--- src/rtl/rotator_pkg.sv ---
`default_nettype none
// ============================================================================
//  Module   : rotator_pkg
//  Purpose  : Shared definitions for the rotation aligner: the FSM state
//             encoding used by rotation_aligner.
//  Contents : IDLE / SEARCH / DONE state codes (2 bits).
//  Revision : 1.0 - initial release
// ============================================================================
package rotator_pkg;

    localparam logic [1:0] IDLE   = 2'd0;
    localparam logic [1:0] SEARCH = 2'd1;
    localparam logic [1:0] DONE   = 2'd2;

endpackage : rotator_pkg
`default_nettype wire

--- src/rtl/rot_left_one.sv ---
`default_nettype none
// ============================================================================
//  Module   : rot_left_one
//  Purpose  : Purely combinational rotate-left by one bit position.
//  Ports    : i_data [WIDTH-1:0] - word to rotate
//             o_data [WIDTH-1:0] - i_data rotated left by one (MSB -> LSB)
//  Revision : 1.0 - initial release
// ============================================================================
module rot_left_one #(
    parameter int WIDTH = 8
) (
    input  logic [WIDTH-1:0] i_data,
    output logic [WIDTH-1:0] o_data
);

    assign o_data = {i_data[WIDTH-2:0], i_data[WIDTH-1]};

endmodule : rot_left_one
`default_nettype wire

--- src/rtl/rotation_aligner.sv ---
`default_nettype none
// ============================================================================
//  Module   : rotation_aligner
//  Purpose  : Finds the smallest rotate-left amount that turns a captured
//             word into a captured target pattern, testing one rotation per
//             clock cycle, and reports the aligned word and the amount.
//  Ports    : clk          - clock, rising edge
//             rst_n        - synchronous active-low reset
//             in_valid     - word/pattern offered
//             in_ready     - block idle, able to accept (decoded from state)
//             data_in      - rotated word to align
//             pattern      - target alignment word
//             out_valid    - result presented
//             out_ready    - consumer takes the result
//             data_aligned - aligned word (original word if no match)
//             SHAMT        - recovered rotate-left amount (0 if no match)
//             found        - a matching rotation exists
//  Revision : 1.0 - initial release
// ============================================================================
module rotation_aligner
    import rotator_pkg::*;
#(
    parameter int WIDTH = 8
) (
    input  logic                     clk,
    input  logic                     rst_n,
    input  logic                     in_valid,
    output logic                     in_ready,
    input  logic [WIDTH-1:0]         data_in,
    input  logic [WIDTH-1:0]         pattern,
    output logic                     out_valid,
    input  logic                     out_ready,
    output logic [WIDTH-1:0]         data_aligned,
    output logic [$clog2(WIDTH)-1:0] SHAMT,
    output logic                     found
);

    localparam int               c_KW   = $clog2(WIDTH);
    localparam logic [c_KW-1:0]  c_KMAX = c_KW'(WIDTH - 1);

    logic [1:0]       r_state;
    logic [WIDTH-1:0] r_work;
    logic [WIDTH-1:0] r_pat;
    logic [c_KW-1:0]  r_k;
    logic [WIDTH-1:0] r_aligned;
    logic [c_KW-1:0]  r_shamt;
    logic             r_found;

    logic [WIDTH-1:0] w_rot;
    logic             w_match;
    logic             w_last;

    rot_left_one #(
        .WIDTH (WIDTH)
    ) u_rot (
        .i_data (r_work),
        .o_data (w_rot)
    );

    // Compare only registered copies so no input reaches an output
    // combinationally.
    assign w_match = (r_work == r_pat);
    assign w_last  = (r_k == c_KMAX);

    always_ff @(posedge clk) begin
        if (!rst_n) begin
            r_state   <= IDLE;
            r_work    <= '0;
            r_pat     <= '0;
            r_k       <= '0;
            r_aligned <= '0;
            r_shamt   <= '0;
            r_found   <= 1'b0;
        end else begin
            case (r_state)
                IDLE: begin
                    if (in_valid) begin
                        r_work  <= data_in;
                        r_pat   <= pattern;
                        r_k     <= '0;
                        r_state <= SEARCH;
                    end
                end
                SEARCH: begin
                    if (w_match) begin
                        r_found   <= 1'b1;
                        r_shamt   <= r_k;
                        r_aligned <= r_work;
                        r_state   <= DONE;
                    end else if (w_last) begin
                        // After WIDTH-1 single rotations, one more rotation
                        // restores the originally captured word, so no extra
                        // copy of data_in needs to be kept.
                        r_found   <= 1'b0;
                        r_shamt   <= '0;
                        r_aligned <= w_rot;
                        r_state   <= DONE;
                    end else begin
                        r_work <= w_rot;
                        r_k    <= r_k + 1'b1;
                    end
                end
                DONE: begin
                    if (out_ready) begin
                        r_state <= IDLE;
                    end
                end
                default: begin
                    r_state <= IDLE;
                end
            endcase
        end
    end

    assign in_ready     = (r_state == IDLE);
    assign out_valid    = (r_state == DONE);
    assign data_aligned = r_aligned;
    assign SHAMT        = r_shamt;
    assign found        = r_found;

endmodule : rotation_aligner
`default_nettype wire

--- config.mk ---
export PLATFORM = ihp-sg13g2
export DESIGN_NAME = rotation_aligner
export DESIGN_NICKNAME = d
export VERILOG_FILES = /design/src/rtl/rotator_pkg.sv /design/src/rtl/rot_left_one.sv /design/src/rtl/rotation_aligner.sv
export SDC_FILE = /design/constraint.sdc
export NUM_CORES = 1
export LEC_CHECK = 0
export BUFFER_PORTS_ARGS = -buffer_cell sg13g2_buf_2
export CAP_MARGIN = 0
export CORE_AREA = 18 18 101 104
export DETAILED_ROUTE_END_ITERATION = 10
export DIE_AREA = 0 0 119 122
export PLACE_DENSITY = 0.81
export SYNTH_ARGS = -nofsm -noshare
export SYNTH_HDL_FRONTEND = slang
export SYNTH_SLANG_ARGS = --single-unit
--- constraint.sdc ---
create_clock -name clk -period 2.2 [get_ports clk]
set_input_delay 0.22 -clock clk [delete_from_list [all_inputs] [get_ports clk]]
set_output_delay 0.22 -clock clk [all_outputs]
set_load 0.005 [all_outputs]
--- ihp-sg13g2_excerpts/config.mk ---
# Excerpt of ihp-sg13g2/config.mk
# The design's config.mk overrides what is set with ?=.
export DONT_USE_CELLS += \
sg13g2_lgcp_1 \
sg13g2_sighold \
sg13g2_slgcp_1 \
sg13g2_dfrbp_2
export IO_PLACER_V ?= Metal2
export IO_PLACER_H ?= Metal3
export CORE_MARGIN ?= 17.5
export PLACE_DENSITY ?= 0.65
export MIN_ROUTING_LAYER    ?= Metal2
export MAX_ROUTING_LAYER    ?= Metal5
--- ihp-sg13g2_excerpts/tech.lef ---
# Excerpt of ihp-sg13g2/lef/sg13g2_tech.lef
LAYER Metal1
  TYPE ROUTING ;
  DIRECTION HORIZONTAL ;
  PITCH 0.42 ;
  WIDTH 0.16 ;
END Metal1
LAYER Metal2
  TYPE ROUTING ;
  DIRECTION VERTICAL ;
  PITCH 0.48 ;
  WIDTH 0.20 ;
END Metal2
LAYER Metal3
  TYPE ROUTING ;
  DIRECTION HORIZONTAL ;
  PITCH 0.42 ;
  WIDTH 0.20 ;
END Metal3
LAYER Metal4
  TYPE ROUTING ;
  DIRECTION VERTICAL ;
  PITCH 0.48 ;
  WIDTH 0.20 ;
END Metal4
LAYER Metal5
  TYPE ROUTING ;
  DIRECTION HORIZONTAL ;
  PITCH 0.42 ;
  WIDTH 0.20 ;
END Metal5
# Excerpt of ihp-sg13g2/lef/sg13g2_stdcell.lef
SITE CoreSite
  CLASS CORE ;
  SIZE 0.48 BY 3.78 ;
END CoreSite
--- ihp-sg13g2_excerpts/setRC.tcl ---
# Excerpt of ihp-sg13g2/setRC.tcl
# kohm/um and pF/um, for estimates until the routed wires are extracted.
set_layer_rc -layer Metal2 -resistance 2.53519E-03 -capacitance 1.69121E-04
set_layer_rc -layer Metal3 -resistance 1.54329E-03 -capacitance 1.82832E-04
set_layer_rc -layer Metal4 -resistance 6.31424E-04 -capacitance 1.66454E-04
set_layer_rc -layer Metal5 -resistance 6.84051E-04 -capacitance 8.57431E-05
set_wire_rc -signal -resistance 2.07259E-03 -capacitance 1.73072E-04
set_wire_rc -clock -resistance 2.48603E-03 -capacitance 1.44812E-04
--- ihp-sg13g2_excerpts/cells.lib ---
/* An excerpt, not the whole library; the values are those that the flow read. It holds, for a
   selection of cell families, the type with the most instances after synthesis of run 1. It also
   covers part of the worst setup path after layout of run 1. Some of that path's arcs have their
   delay table, in full. Where several tables fit an arc's edges, the slowest sets its delay; tables
   that set no delay on this path are left out. Further tables are examples, with their first few
   index points only. Everything else is left out. */
/* ihp-sg13g2/lib/sg13g2_stdcell_typ_1p20V_25C.lib */
library (sg13g2_stdcell_typ_1p20V_25C) {
  delay_model : table_lookup;
  capacitive_load_unit (1,pf);
  leakage_power_unit : "1pW";
  time_unit : "1ns";
  voltage_unit : "1V";
  nom_temperature : 25;
  nom_voltage : 1.2;
  operating_conditions (sg13g2_stdcell_typ_1p20V_25C) {
    process : 1;
    temperature : 25;
    voltage : 1.2;
  }
  power_lut_template (POWER_7x7ds1) {
    variable_1 : input_transition_time;
    variable_2 : total_output_net_capacitance;
  }
  lu_table_template (TIMING_DELAY_7x7ds1) {
    variable_1 : input_net_transition;
    variable_2 : total_output_net_capacitance;
  }
  power_lut_template (passive_POWER_7x1ds1) {
    variable_1 : input_transition_time;
  }
  cell (sg13g2_a21oi_1) {
    area : 9.072;
    cell_leakage_power : 114.477;
    pin (Y) {
      direction : "output";
      function : "!((A1*A2)+B1)";
      max_capacitance : 0.3;
      timing () {
        related_pin : "B1";
        timing_sense : negative_unate;
        timing_type : combinational;
        when : "(A1 * !A2)";
        cell_rise (TIMING_DELAY_7x7ds1) {
          index_1 ("0.0186, 0.0966, 0.174, 0.3294, 0.6408, 1.263, 2.5074");
          index_2 ("0.001, 0.0234, 0.039, 0.0648, 0.108, 0.18, 0.3");
          values ( \
            "0.0442518, 0.177882, 0.26846, 0.41776, 0.667508, 1.08338, 1.7764", \
            "0.0714742, 0.213119, 0.303945, 0.453705, 0.703854, 1.11994, 1.81422", \
            "0.0880628, 0.246723, 0.338496, 0.488213, 0.738568, 1.15557, 1.84807", \
            "0.110441, 0.306734, 0.407092, 0.56081, 0.811394, 1.22783, 1.92065", \
            "0.141166, 0.397947, 0.520893, 0.695059, 0.958079, 1.3774, 2.0701", \
            "0.181362, 0.523613, 0.681658, 0.900786, 1.2082, 1.66193, 2.36418", \
            "0.233712, 0.687653, 0.901985, 1.1898, 1.58521, 2.13159, 2.91669" \
          );
        }
      }
    }
    pin (A1) {
      direction : "input";
      capacitance : 0.00301392;
    }
    pin (A2) {
      direction : "input";
      capacitance : 0.00304949;
    }
    pin (B1) {
      direction : "input";
      capacitance : 0.00287829;
    }
  }
  cell (sg13g2_buf_1) {
    area : 7.2576;
    pin (X) {
      direction : "output";
      function : "A";
      max_capacitance : 0.3;
      timing () {
        related_pin : "A";
        timing_sense : positive_unate;
        timing_type : combinational;
        cell_rise (TIMING_DELAY_7x7ds1) {
          index_1 ("0.0186, 0.0966, 0.174, 0.3294, 0.6408, 1.263, 2.5074");
          index_2 ("0.001, 0.0234, 0.039, 0.0648, 0.108, 0.18, 0.3");
          values ( \
            "0.0497009, 0.115315, 0.158891, 0.230819, 0.350969, 0.551218, 0.884669", \
            "0.0829743, 0.149228, 0.192875, 0.26469, 0.385024, 0.585176, 0.91895", \
            "0.103788, 0.170779, 0.214343, 0.286279, 0.406452, 0.606907, 0.940268", \
            "0.132908, 0.202704, 0.246186, 0.317797, 0.437829, 0.63809, 0.971759", \
            "0.172056, 0.249008, 0.292117, 0.363637, 0.483223, 0.683356, 1.01661", \
            "0.224761, 0.315172, 0.358203, 0.429152, 0.5489, 0.747993, 1.08054", \
            "0.295565, 0.406667, 0.45348, 0.525325, 0.64542, 0.845755, 1.1786" \
          );
        }
      }
    }
    pin (A) {
      direction : "input";
      capacitance : 0.00226339;
    }
  }
  cell (sg13g2_dfrbpq_1) {
    area : 48.9888;
    cell_leakage_power : 510.516;
    pin (Q) {
      direction : "output";
      function : "IQ";
      max_capacitance : 0.3;
    }
    pin (CLK) {
      direction : "input";
      capacitance : 0.00276968;
      internal_power () {
        rise_power (passive_POWER_7x1ds1) {
          index_1 ("0.0186, 0.0966, 0.174");
          values ( \
            "0.0110468, 0.0106605, 0.0106869" \
          );
        }
      }
    }
    pin (D) {
      direction : "input";
      capacitance : 0.00141962;
    }
    pin (RESET_B) {
      direction : "input";
      capacitance : 0.00508666;
    }
    ff (IQ,IQN) {
      clear : "RESET_B'";
      clocked_on : "CLK";
      next_state : "D";
    }
  }
  cell (sg13g2_nand2_1) {
    area : 7.2576;
    cell_leakage_power : 81.2456;
    pin (Y) {
      direction : "output";
      function : "!(A*B)";
      max_capacitance : 0.3;
    }
    pin (A) {
      direction : "input";
      capacitance : 0.00288593;
    }
    pin (B) {
      direction : "input";
      capacitance : 0.00297812;
    }
  }
  cell (sg13g2_nor4_2) {
    area : 21.7728;
    pin (Y) {
      direction : "output";
      function : "!(A+B+C+D)";
      max_capacitance : 0.6;
      timing () {
        related_pin : "A";
        timing_sense : negative_unate;
        timing_type : combinational;
        cell_rise (TIMING_DELAY_7x7ds1) {
          index_1 ("0.0186, 0.0966, 0.174, 0.3294, 0.6408, 1.263, 2.5074");
          index_2 ("0.001, 0.0468, 0.078, 0.1296, 0.216, 0.36, 0.6");
          values ( \
            "0.111204, 0.386114, 0.570494, 0.875226, 1.38517, 2.23498, 3.65122", \
            "0.13666, 0.41212, 0.597162, 0.9026, 1.41326, 2.26325, 3.67965", \
            "0.153314, 0.431654, 0.616906, 0.92241, 1.43355, 2.28362, 3.69974", \
            "0.175937, 0.465974, 0.651832, 0.95763, 1.47227, 2.31937, 3.73643", \
            "0.202236, 0.523651, 0.715443, 1.02435, 1.53574, 2.3867, 3.80406", \
            "0.226634, 0.61119, 0.819002, 1.14323, 1.66535, 2.51877, 3.93516", \
            "0.251214, 0.738489, 0.981652, 1.3404, 1.89618, 2.77534, 4.20275" \
          );
        }
      }
    }
    pin (A) {
      direction : "input";
      capacitance : 0.00575888;
    }
    pin (B) {
      direction : "input";
      capacitance : 0.00571716;
    }
    pin (C) {
      direction : "input";
      capacitance : 0.00567206;
    }
    pin (D) {
      direction : "input";
      capacitance : 0.00553397;
    }
  }
  cell (sg13g2_o21ai_1) {
    area : 9.072;
    cell_leakage_power : 126.64;
    pin (Y) {
      direction : "output";
      function : "!((A1+A2)*B1)";
      max_capacitance : 0.3;
      internal_power () {
        related_pin : "B1";
        rise_power (POWER_7x7ds1) {
          index_1 ("0.0186, 0.0966");
          index_2 ("0.001, 0.0234, 0.039");
          values ( \
            "0.00172614, 0.00224959, 0.00224182", \
            "0.00156982, 0.00200902, 0.00204874" \
          );
        }
      }
    }
    pin (A1) {
      direction : "input";
      capacitance : 0.00337155;
    }
    pin (A2) {
      direction : "input";
      capacitance : 0.0033406;
    }
    pin (B1) {
      direction : "input";
      capacitance : 0.00320963;
    }
  }
}
Use of the excerpt's cells after synthesis of run 1
{"cell": "dfrbpq_1", "count": 33, "area_um2": 1616.6}
{"cell": "o21ai_1", "count": 27, "area_um2": 244.9}
{"cell": "nand2_1", "count": 22, "area_um2": 159.7}
{"cell": "a21oi_1", "count": 21, "area_um2": 190.5}
{"cell": "buf_1", "count": 5, "area_um2": 36.3}
{"cell": "nor4_2", "count": 2, "area_um2": 43.5}
{"cell": "types not in the excerpt (25)", "count": 86, "area_um2": 990.6}
{"cell": "all cells", "count": 196, "area_um2": 3282.2}

Cell delays on the worst setup path of the routed design of run 1
With extracted wires. A load is pins plus wire; the timer also models wire resistance, so a delay can differ from the table's value at that load.
{"block": "layout_path_start", "kind": "register to register", "launch_clk_at_ns": 0.2242}
{"cell": "dfrbpq_1", "arc": "CLK to Q", "edges": "rise to fall", "input_wire_delay_ns": 0.0000, "in_slew_ns": 0.0388, "load_pF": 0.0283, "arc_delay_ns": 0.2296}
{"cell": "xor2_1", "arc": "A to X", "edges": "fall to fall", "input_wire_delay_ns": 0.0003, "in_slew_ns": 0.0923, "load_pF": 0.0083, "arc_delay_ns": 0.1352}
{"cell": "nor4_2", "arc": "A to Y", "edges": "fall to rise", "input_wire_delay_ns": 0.0001, "in_slew_ns": 0.0747, "load_pF": 0.0203, "arc_delay_ns": 0.2456}
{"cell": "and2_1", "arc": "B to X", "edges": "rise to rise", "input_wire_delay_ns": 0.0003, "in_slew_ns": 0.2240, "load_pF": 0.0208, "arc_delay_ns": 0.1960}
{"cell": "buf_1", "arc": "A to X", "edges": "rise to rise", "input_wire_delay_ns": 0.0001, "in_slew_ns": 0.0968, "load_pF": 0.0477, "arc_delay_ns": 0.2168}
{"cell": "mux2_1", "arc": "S to X", "edges": "rise to fall", "input_wire_delay_ns": 0.0008, "in_slew_ns": 0.1991, "load_pF": 0.0070, "arc_delay_ns": 0.2156}
{"cell": "a21oi_1", "arc": "B1 to Y", "edges": "fall to rise", "input_wire_delay_ns": 0.0001, "in_slew_ns": 0.0454, "load_pF": 0.0028, "arc_delay_ns": 0.0645}
{"block": "layout_capture", "arrival_ns": 1.5290, "t_required_ns": 2.3004, "slack_ns": 0.7714}

==> results of run 1 <==
[area by class of cell]
class	instances	area share, %
clock buffers	9	3.33
clock inverters	7	0.972
inverters	10	1.39
multi-input cells	140	36.6
flip-flops and latches	33	41.2
tie cells	33	6.11
repair buffers	48	10.4
[worst reg2reg max path, stage by stage, from the launching register on]
cell	delay [ns]
dfrbpq_1	0.23
xor2_1	0.14
nor4_2	0.25
and2_1	0.20
buf_1	0.22
mux2_1	0.22
a21oi_1	0.06
[sequential cells by signal, summed over array words and instances, names as in the netlist]
| signal | count |
|---|---|
| data_aligned | 8 |
| r_pat | 8 |
| r_work | 8 |
| SHAMT | 3 |
| r_k | 3 |
| r_state | 2 |
| found | 1 |
[per-layer routing]
metal   vias up  track usage, %
Metal2      693            15.8
Metal3       31            9.61
Metal4        0          0.0680
Metal1      839               -
Metal5        -               0
[power by group through the flow]
stage,clock (W),combinational [W],sequential (W)
floorplan,0,0.000185,0.000903
global placement,0,0.000206,0.000908
detailed placement,0,0.000210,0.000911
CTS,0.000317,0.000211,0.000901
global route,0.000344,0.000236,0.000905
finish,0.000310,0.000210,0.000901
[per-stage QoR]
| step | hold WS (ns) | cells | utilization (%) | power, W | cell area [um^2] |
|---|---|---|---|---|---|
| after floorplan | 0.273 | 228 | - | 0.00109 | 3510 |
| after global placement | 0.276 | 264 | 54.7 | 0.00111 | 3750 |
| after detailed placement | 0.279 | 264 | 54.7 | 0.00112 | 3750 |
| after CTS | 0.157 | 280 | 57.1 | 0.00143 | 3920 |
| after global routing | 0.142 | 280 | 57.1 | 0.00148 | 3920 |
| final | 0.162 | 280 | 57.1 | 0.00142 | 3920 |
[cells by family after synthesis]
logic type	after synthesis
compound gates	61
xor+xnor	8
buf+inv	22
flops	33
mux	7
other cells	1
simple gates	64
[cell usage in the layout (no fill, tap or decap), types with 2 or more instances in the layout]
| cell type | netlist | routed |
|---|---|---|
| inv_1 | 10 | 17 |
| nor2_1 | 5 | 5 |
| o21ai_1 | 27 | 27 |
| buf_4 | 1 | 9 |
| a21o_1 | 9 | 9 |
| nand3_1 | 20 | 20 |
| a21oi_1 | 21 | 21 |
| tiehi | 1 | 33 |
| dfrbpq_1 | 33 | 33 |
| nor4_2 | 2 | 2 |
| nand2b_1 | 2 | 2 |
| nand4_1 | 2 | 2 |
| xor2_1 | 8 | 8 |
| nand2_1 | 22 | 22 |
| a21oi_2 | 2 | 2 |
| mux2_1 | 7 | 7 |
| buf_2 | 3 | 33 |
| and3_1 | 3 | 3 |
| buf_1 | 5 | 15 |
[path summary, 6_finish.rpt]
path | from | to | slack [ns]
setup / recovery | r_work[6] | data_aligned[4] | 0.77
hold / removal | pattern[6] | r_pat[6] | 0.16
setup reg to reg | r_work[6] | data_aligned[4] | 0.77
hold reg to reg | data_aligned[5] | data_aligned[5] | 0.28
==> impl_metrics.yaml, run 1 <==
global_route:
  grt_pass1_vias: 1658
  grt_max_degree: 9
  grt_remaining_overflow: 0
  grt_pass1_wl_mm: 9.59
  antenna_found_initial: 0
  track_usage_pct: 6.16
synthesis:
  synth_xor_area_share_pct: 3.54
  synth.area.top_cells: "dfrbpq_1 49%, o21ai_1 7.5%, a21oi_1 5.8%, nand3_1 5.5%, nand2_1 4.9%"
  synth_cell_types: 31
  yosysMostFrequentCell: "dfrbpq_1"
  synth_seq_cells: 33
  post-synth-top-area-cell: "dfrbpq_1"
  synth_mux_area_share_pct: 3.87
  yosysWarnings: 1
  synth_compound_gate_area_share_pct: 18.4
  synth.avg_cell_area_um2: 16.7
  synthCells: 196
  synth-main-ff-cell: "dfrbpq_1"
  synth_comb_area_leader: "compound AO/OA/AOI/OAI gates"
  synth_top_area_share_pct: 49.3
  synthSimpleGateAreaFrac_pct: 17.9
  synth_commonest_cells: "33 x dfrbpq_1, 27 x o21ai_1, 22 x nand2_1"
  syn_area_um2: 3280
  seq_area_frac_synth_pct: 49.3
worst_setup_path:
  path_delay_family: "simple AND/OR/NAND/NOR gates"
  cp-end-kind: "register"
  worst-setup-path-type: "reg -> reg"
  slowest_delay_ns: 0.25
  arrival_ns: 1.53
  cp.depth: 6
  crit_path_start_kind: "register"
  cp_cell_sequence: "xor2_1 -> nor4_2 -> and2_1 -> buf_1 -> mux2_1 -> a21oi_1"
  crit_fanout: 8
  reg2reg_depth: 6
  slowest_stage: "nor4_2"
  cp_num_buf_inv: 1
  cp.required_ns: 2.30
drt:
  wl_metal4_um: 176
  drt_drc_violations_left: 0
  ant_nets: 0
  dr.pass1.iters: 4
  metal2Wirelength_mm: 3.02
  via_count: 1563
  drt-initial-drc-count: 83
  wl_per_cell_um: 20.8
  dr_wl_metal3_mm: 2.62
  totalWireLength_mm: 5.82
  top_layer: "Metal4"
  vias_per_cell: 5.58
floorplan:
  num_rows: 22
  die_area_um2: 14500
  io_pins: 34
  die_x_um: 119
  core_um2: 6870
  die_h_um: 122
  initial_utilization_pct: 47.8
  tapCellCount: 0
place:
  pre_cts_ws_ns: 0.782
  place.gp.congestion: 0.520
  io_buffers: 33
  dp_hpwl_mm: 4.50
finish:
  antenna_cells: 0
  drive_above_1_share_pct: 17.1
  nets: 295
  multi_input_area_um2: 1430
  area_delta_synth_final_pct: 19.5
  seqCellArea_um2: 1620
  fillCellCount: 388
run:
  max_cap_violations: 0
clock_tree:
  clkLatencyLatePin_ns: 0.23
  htree_levels: 3
  post_cts_resized: 0
  path_clk_slew_ns: 0.04
  cts_tree: "built"
  cts_setup_buffers: 0
  cts_buffer_depth: 2
  cts-root-buf: "buf_4"
  clkSinkCount: 33
  numCtsBuffers: 9
  hold_buffers: 0
timing:
  worstMarginPinSlew_ns: 0.251
  timing.fmax_ghz: 0.700
  fanout_violations: 0
  fin_worst_skew_ns: 0.00632
  hold_viol: 0
  rsz0062_at_grt: "no"
  maxSlewViolCount: 0
  setup_viol: 0
  fin_ws_ns: 0.771
  fin_setup_tns_ns: 0
  timing.slew.headroom_pct: 90.0
  post-route-min-period_ns: 1.43
  post-route-period-util_pct: 64.9
power:
  p_per_area_nw_per_um2: 363
  p_sw_w: 0.000298
  pwr-share-comb_pct: 14.8
  p_leak_nw: 201
  p_int_w: 0.00112
  pwr-share-clk_pct: 21.8
  vdd_drop_max_mv: 2.65
  swShare_pct: 20.9
  seqPwrFrac_pct: 63.4
hold_path:
  hold_path_depth: 3
  min_path_type: "in -> reg"
status:
  outcome: "finished, final reports clean"
Note: power is estimated with default switching activity, not from simulation.
==> inputs of run 2 (changes only) <==
Clock period 2.2 ns to 1.46 ns, I/O delays scaled along.
==> impl_metrics.yaml, run 2 (synthesis gave the netlist of run 1 again) <==
status:
  outcome: "finished, final reports clean"
drt:
  ant_nets: 0
  totalWireLength_mm: 5.92
  vias_per_cell: 5.44
  via_count: 1533
  drt_drc_violations_left: 0
  dr.pass1.iters: 4
  drt-initial-drc-count: 62
  wl_per_cell_um: 21.0
clock_tree:
  hold_buffers: 0
  numCtsBuffers: 9
  cts_buffer_depth: 2
  path_clk_slew_ns: 0.04
  post_cts_resized: 0
  clkLatencyLatePin_ns: 0.22
  htree_levels: 3
  cts_tree: "built"
  clkSinkCount: 33
  cts_setup_buffers: 0
  cts-root-buf: "buf_4"
global_route:
  grt_remaining_overflow: 0
  grt_pass1_wl_mm: 9.47
  grt_pass1_vias: 1576
  track_usage_pct: 6.04
  antenna_found_initial: 0
  grt_max_degree: 9
timing:
  post-route-period-util_pct: 89.3
  hold_viol: 0
  timing.fmax_ghz: 0.767
  post-route-min-period_ns: 1.30
  fanout_violations: 0
  rsz0062_at_grt: "no"
  timing.slew.headroom_pct: 90.3
  maxSlewViolCount: 0
  fin_ws_ns: 0.156
  setup_viol: 0
  fin_worst_skew_ns: 0.00467
  worstMarginPinSlew_ns: 0.243
  fin_setup_tns_ns: 0
power:
  vdd_drop_max_mv: 5.61
  p_per_area_nw_per_um2: 545
  p_leak_nw: 198
floorplan:
  tapCellCount: 0
  num_rows: 22
  die_x_um: 119
  io_pins: 34
  initial_utilization_pct: 47.8
  core_um2: 6870
  die_h_um: 122
  die_area_um2: 14500
place:
  place.gp.congestion: 0.519
  pre_cts_ws_ns: 0.159
  dp_hpwl_mm: 4.63
  io_buffers: 33
finish:
  seqCellArea_um2: 1620
  fillCellCount: 385
  antenna_cells: 0
  final_common_cell: "buf_2"
  nets: 297
  mostFrequentLayoutCells: "35 x buf_2, 33 x dfrbpq_1, 33 x tiehi"
  drive_above_1_share_pct: 17.7
  multi_input_area_um2: 1430
  area_delta_synth_final_pct: 20.0
worst_setup_path:
  arrival_ns: 1.40
  crit_fanout: 7
  crit_path_start_kind: "register"
  worst-setup-path-type: "reg -> reg"
  cp.required_ns: 1.55
  cp-end-kind: "register"
run:
  max_cap_violations: 0
hold_path:
  min_path_type: "in -> reg"
==> run 2: cell type report <==
| type | instances | area share, % |
|---|---|---|
| clock inverters | 7 | 0.967 |
| repair buffers | 50 | 10.8 |
| inverters | 10 | 1.38 |
| tie cells | 33 | 6.08 |
| multi-input cells | 140 | 36.4 |
| flip-flops and latches | 33 | 41.0 |
| clock buffers | 9 | 3.32 |
==> run 2: final timing paths <==
path | from | slack, ns | end | cells past startpoint
setup / recovery | r_work[0] | 0.16 | data_aligned[2] | 6
hold reg to reg | data_aligned[3] | 0.29 | data_aligned[3] | 2
setup reg to reg | r_work[0] | 0.16 | data_aligned[2] | 6
hold / removal | pattern[1] | 0.1 | r_pat[1] | 3
==> run 2: critical path, stage by stage (launching register included) <==
cell	delay, ns
dfrbpq_1	0.23
xor2_1	0.13
nor4_2	0.26
a21oi_2	0.15
nand2b_1	0.16
buf_1	0.16
a21oi_1	0.10
==> run 2: metal layers <==
layer	wire length [um]	GRT usage [%]	share of wire, %
Metal2	3140	15.9	53
Metal3	2570	9.17	43
Metal4	169	0	2.9
Metal5	35	0	0.59
==> run 2: through the flow <==
| step | hold WS [ns] | std cells | utilization [%] | power, W | cell area [um^2] |
|---|---|---|---|---|---|
| floorplan | 0.255 | 228 | - | 0.00164 | 3510 |
| global placement | 0.276 | 266 | 54.9 | 0.00168 | 3770 |
| detailed placement | 0.280 | 266 | 54.9 | 0.00169 | 3770 |
| CTS | 0.0875 | 282 | 57.4 | 0.00216 | 3940 |
| global route | 0.0809 | 282 | 57.4 | 0.00225 | 3940 |
| finish | 0.0989 | 282 | 57.4 | 0.00215 | 3940 |
==> run 2: report_power, final <==
group	internal [W]	switching [W]
logic	0.000143	0.000180
clock network	0.000240	0.000226
registers	0.00131	0.0000431
total	0.00170	0.000449
